`src/rtl/clk_div.sv`:
```
// Divides the board clock down to a 50 %-duty timebase and emits a one-cycle
// enable on each rising edge of that timebase for fast-domain consumers.
module clk_div #(
    parameter int CLK_FREQ_HZ = 50_000_000,
    parameter int OUT_FREQ_HZ = 1
) (
    input  logic clk,
    input  logic reset,
    output logic clk1hz,
    output logic tick1hz
);

    localparam int HALF = CLK_FREQ_HZ / (2 * OUT_FREQ_HZ);
    localparam int CW   = (HALF > 1) ? $clog2(HALF) : 1;

    localparam logic [CW-1:0] LAST = CW'(HALF - 1);

    generate
        if (HALF < 1) begin : g_bad_ratio
            $fatal(1, "clk_div: CLK_FREQ_HZ too low for OUT_FREQ_HZ (HALF < 1)");
        end
    endgenerate

    logic [CW-1:0] cnt;

    // clk1hz and tick1hz come straight from flops so the consumer sees a glitch-free clock.
    // NOTE: sequential state uses non-blocking assignments so every flop samples pre-edge values.
    always_ff @(posedge clk or posedge reset) begin
        if (reset) begin
            cnt     <= '0;
            clk1hz  <= 1'b0;
            tick1hz <= 1'b0;
        end else if (cnt == LAST) begin
            cnt     <= '0;
            clk1hz  <= ~clk1hz;
            tick1hz <= ~clk1hz;
        end else begin
            cnt     <= cnt + 1'b1;
            tick1hz <= 1'b0;
        end
    end

endmodule

```
`config.mk`:
```
export PLATFORM = asap7
export DESIGN_NAME = clk_div
export DESIGN_NICKNAME = d
export VERILOG_FILES = /design/src/rtl/clk_div.sv
export SDC_FILE = /design/constraint.sdc
export NUM_CORES = 1
export LEC_CHECK = 0
export ABC_AREA = 1
export BUFFER_PORTS_ARGS = -buffer_cell BUFx2_ASAP7_75t_R
export CAP_MARGIN = 5
export CELL_PAD_IN_SITES_DETAIL_PLACEMENT = 1
export CELL_PAD_IN_SITES_GLOBAL_PLACEMENT = 1
export CORE_ASPECT_RATIO = 0.9
export CORE_MARGIN = 1
export CORE_UTILIZATION = 37
export CORNER = BC
export CTS_BUF_LIST = BUFx4_ASAP7_75t_R BUFx8_ASAP7_75t_R BUFx16f_ASAP7_75t_R
export DETAILED_ROUTE_END_ITERATION = 12
export PLACE_DENSITY_LB_ADDON = 0.1
export SLEW_MARGIN = 15
export SYNTH_ARGS = -nofsm -noshare
export SYNTH_HDL_FRONTEND = slang
export SYNTH_SLANG_ARGS = --single-unit
```
`constraint.sdc`:
```
# times in ps, capacitances in fF
create_clock -name clk -period 230 [get_ports clk]
set_input_delay 23 -clock clk [delete_from_list [all_inputs] [get_ports clk]]
set_output_delay 23 -clock clk [all_outputs]
set_load 1 [all_outputs]
```
======== Word-level counts from Yosys, hierarchy flattened ========
Index checks and enable logic that the tools add are counted.
W data, S select, Z words.
word-level totals
  flip-flop bits (word level) ............. 27
  input port bits ......................... 2
  output and inout port bits .............. 2
  logic and storage cells ................. 8
cells by class
  $add $sub $neg .......................... 1
  equal/unequal tests ..................... 1
  muxes and demuxes ....................... 2
  bitwise gates (word level) .............. 1
operators by type and width
  operator                 count
  $add A25 B1 Y25 const B  1
  $eq A25 B25 Y1 const B   1
  $mux W25                 1
  $mux W1                  1
  $not A1 Y1               1

======== Longest topological paths before layout ========
  depth in word-level cells ............... 2
  depth in mapped cells ................... 8

======== Worst setup path after synthesis ========
Ideal clock, no wire load.
  path type ............................... register -> register
  start ................................... register cnt[4]
  end ..................................... register cnt[18]
  setup time .............................. 14.9 ps
  arrival time ............................ 155.4 ps
  required time ........................... 215.1 ps
  path slack .............................. 59.7 ps
  stages on the path, launching flop included .. 7
  path buffers ............................ 0
  cells stage by stage .................... DFFASRHQNx1 NOR2x2 NAND3x1 NOR2x2 NAND2x2 NOR2x2 NOR2x1
on the way
  cells in the longest elaborated chain, start to end .. 2
  elaborated cells on any way between the ends .. 3
  classes of those cells .................. 1 x add/sub; 1 x eq/ne; 1 x mux
RTL lines
  element                                                   RTL line  RTL
  from (decl)                                               24        logic [CW-1:0] cnt;
  from (signal assigned)                                    38        cnt <= cnt + 1'b1;
  $add A25 B1 Y25 / $eq A25 B25 Y1 (equally long branches)  38, 33
  $mux W25 (*)                                              33        end else if (cnt == LAST) begin
Mark *: on every way between the ends. The rest lies on a longest branch, timed or not.
A chain may end at the register's enable or synchronous reset.

======== Worst setup path in the final report ========
  start ................................... register cnt[4]
  end ..................................... register cnt[22]
The elaborated chain is that of the path after synthesis.

==> metrics.md <==
| Metric | Value |
|---|---|
| Largest net degree at the start of global routing | 28 |
| First-pass GRT wire length | between 800 and 900 µm |
| Chip height | 10.2 µm |
| CTS sink count | 27 |
| Initial Util | roughly 38% |
| CP required | between 200 and 300 ps |
| I/O Buffers | 3 |
| DR DRC count | 0 |
| Die Width | about 11 µm |
| Synthesized area | between 20 and 30 µm² |
| DRT iter0 DRCs | 39 |
| Largest delay contributor family on the critical path | simple AND/OR/NAND/NOR gates |
| Syn Area/Cell | between 0.1 and 0.15 µm² |
| Clk pin slew, worst setup/hold paths | about 23 ps |
| Crit path DAT | about 210 ps |
| Synth cell types | 23 |
| # H-tree levels | 1 |
| CTS tree | done |
| Post-DP HPWL | 397 µm |
| GRT Total Usage | just under 6% |
| Slew margin rel. | between 40% and 50% |
| Total power per unit cell area | between 6000 and 7000 nW/µm² |
| Seq cells post-synth | 27 |
| Die area | 114 µm² |
| Crit share post-route | between 70 and 80% |
| Antenna Nets Post-Route | 0 |
| Routed wire length | a little under 500 µm |
| Crit Path Class | flop to flop |
| Seq/Total Area, Yosys | a little under two fifths |
| Top cell type's share of synthesized area | between 30% and 40% |
| Share of post-route cells with drive strength above 1 | a little under a quarter |
| Antenna diode count | 0 |
| Area leader, netlist | DFFASRHQNx1 |
| Core Rows | 30 |
| Yosys Warn Count | 1 |
| Unrepaired setup endpoints after global routing | false |
| Gate power share | about 4.0% |
| Setup_tns | 0 ps |
| Fin. max-slew vios | 0 |
| Global placer's final weighted congestion | roughly 0.53 |
| Switching Power | between 0.06 and 0.07 mW |
| Core box area | around 73 µm² |
| Outcome | completed |
| Net count, final | 230 |
| DR top layer | M5 |
| Post-CTS setup buffers | 0 |
| Post-layout util | 42.1% |
| Worst min-delay path class | input port to asynchronous set/reset pin |
| Slew of the pin with the lowest slew margin | 175 ps |
| Synth-to-Final Area Change | 11.3% |
| # IOs | 4 |
| Vias in the first global route | between 1500 and 2000 |
| DR WL M4 | 23 µm |
| Vias per inst | between 5 and 6 |
| Hold Vio Cnt, Final | 0 |
| Min Tclk post-route | approximately 180 ps |
| Final Skew | between 2 and 3 ps |
| MaxCap Viol Count | 0 |
| Max IR drop VDD | between 2 and 2.5 mV |
| Clk Latency, worst-skew pair | 42 ps |
| Most frequent cells in the layout | 37 x NOR2x1, 28 x NAND2x1, 27 x DFFASRHQNx1, 27 x TIEHIx1, 21 x INVx1 |
| Critical path peak fanout | 4 |
| Leak pwr | between 10 and 15 nW |
| Placed Area | between 30 and 40 µm² |
| Multi-input gate area | roughly 16 µm² |
| WL M3 | approximately 240 µm |
| Switch share | 33.5% |
| CP startpoint kind | flop |
| Fmax | about 5500 MHz |
| Setup crit end kind | flop |
| CTS Buf Count | 3 |
| Cells after synthesis | around 200 |
| Area occupied by registers | 10.2 µm² |
| Synth area leaders | DFFASRHQNx1 37%, NOR2x1 12%, NAND2x1 8.8% |
| CTS max path bufs | 2 |
| Hold_buf cts | 0 |
| Clk root buf | BUFx4 |
| CTS resizes | 0 |
| Clock share of power | around 47% |
| Wire per inst | between 1.5 and 2 µm |
| WL M2 | ~230 µm |
| Crit-path cells | NOR2x2 -> NAND3x1 -> NOR2x2 -> NAND2x2 -> NOR2x2 -> NOR2x1 |
| Reg2reg setup slack | approximately 49 ps |
| Routed vias | between 1500 and 2000 |
| Internal cell power | around 0.14 mW |
| Filler Cells Inserted | 460 |
| First-pass iteration count of the detailed router | 4 |
| Crit path top cell by count | NOR2x2 |
| Post-Layout Inst Area | 31.0 µm² |
| Grt ovf | 0 |
| Buffers and inverters on the worst path | 0 |
| Power Total | around 0.20 mW |
| Slowest cell on the critical path | DFFASRHQNx1 |
| CP max stage delay | 63 ps |
| Sequential share of power | approximately half |
| Commonest non-fill, non-tap cell in the layout | NOR2x1 |
| Setup violations, final | 0 |
==> kinds of logic after synthesis <==
logic type      synth area share (%)
buf+inv                         4.56
compound gates                  7.13
other cells                    0.157
flops                           36.8
simple gates                    44.4
xor+xnor                        6.97
==> power by group through the flow <==
stage          Sequential [mW]  Combinational, mW  Clock (mW)
2_1_floorplan            0.105            0.00692           0
3_3_place_gp             0.105            0.00800           0
3_5_place_dp             0.105            0.00811           0
4_1_cts                  0.101            0.00811      0.0987
5_1_grt                  0.101            0.00903       0.103
6_report                 0.101            0.00822      0.0954
==> state kept, by name, summed over array words and instances, names as in the netlist <==
register / flops
cnt: 25
clk1hz: 1
tick1hz: 1
==> final cells by class <==
type                    count  area share (%)
flip-flops and latches     27            33.1
inverters                  21            2.97
clock inverters             1           0.283
clock buffers               3           0.989
repair buffers              3           0.707
multi-input cells         145            52.5
tie cells                  27            3.82
well taps                  60            5.65
==> cells in the mapped netlist <==
master       number
AND2x2           12
AND3x1            1
AND4x1            1
AO21x1            3
AOI21x1           4
BUFx3             1
BUFx4f            1
BUFx6f            1
DFFASRHQNx1      27
INVx1            21
NAND2x1          28
NAND2x2           8
NAND3x1          11
NOR2x1           37
NOR2x2           13
NOR3x1            3
OA21x2            2
OAI21x1           9
OR4x1             1
TIEHIx1           1
XNOR2x2           2
XOR2x1            1
XOR2x2            9
==> worst paths after layout <==
kind / from / to / cells after the start
setup / recovery: cnt[4]$_DFF_PP0_ / cnt[22]$_DFF_PP0_ / 6
setup reg to reg: cnt[4]$_DFF_PP0_ / cnt[22]$_DFF_PP0_ / 6
hold reg to reg: cnt[0]$_DFF_PP0_ / cnt[0]$_DFF_PP0_ / 0
min in group clk: cnt[0]$_DFF_PP0_ / cnt[0]$_DFF_PP0_ / 0
max in group asynchronous: reset / tick1hz$_DFF_PP0_ / 2
hold / removal: reset / cnt[11]$_DFF_PP0_ / 2
==> metal layers <==
layer  up-vias  global-route usage, %
M1         634                      -
M2         916                   14.8
M3          38                   11.2
M4           5                   1.03
M5           0                   1.26
M6           0                      0
M7           -                      0
==> through the flow <==
| stage | hold slack (ps) | cells | worst slack (ps) |
|---|---|---|---|
| 6_report | 22.8 | 287 | 48.5 |
| 5_1_grt | 25.6 | 287 | 39.8 |
| 4_1_cts | 24.4 | 287 | 47.3 |
| 3_5_place_dp | 42.9 | 283 | 49.7 |
| 3_3_place_gp | 41.3 | 283 | 50.4 |
| 2_1_floorplan | 39.8 | 223 | 59.7 |
==> worst register-to-register path, stage delays in order (launching register included) <==
cell and delay [ps]:
DFFASRHQNx1 63, NOR2x2 22, NAND3x1 27, NOR2x2 17, NAND2x2 14, NOR2x2 16, NOR2x1 11
No activity file was read; power rests on OpenSTA's default activity.
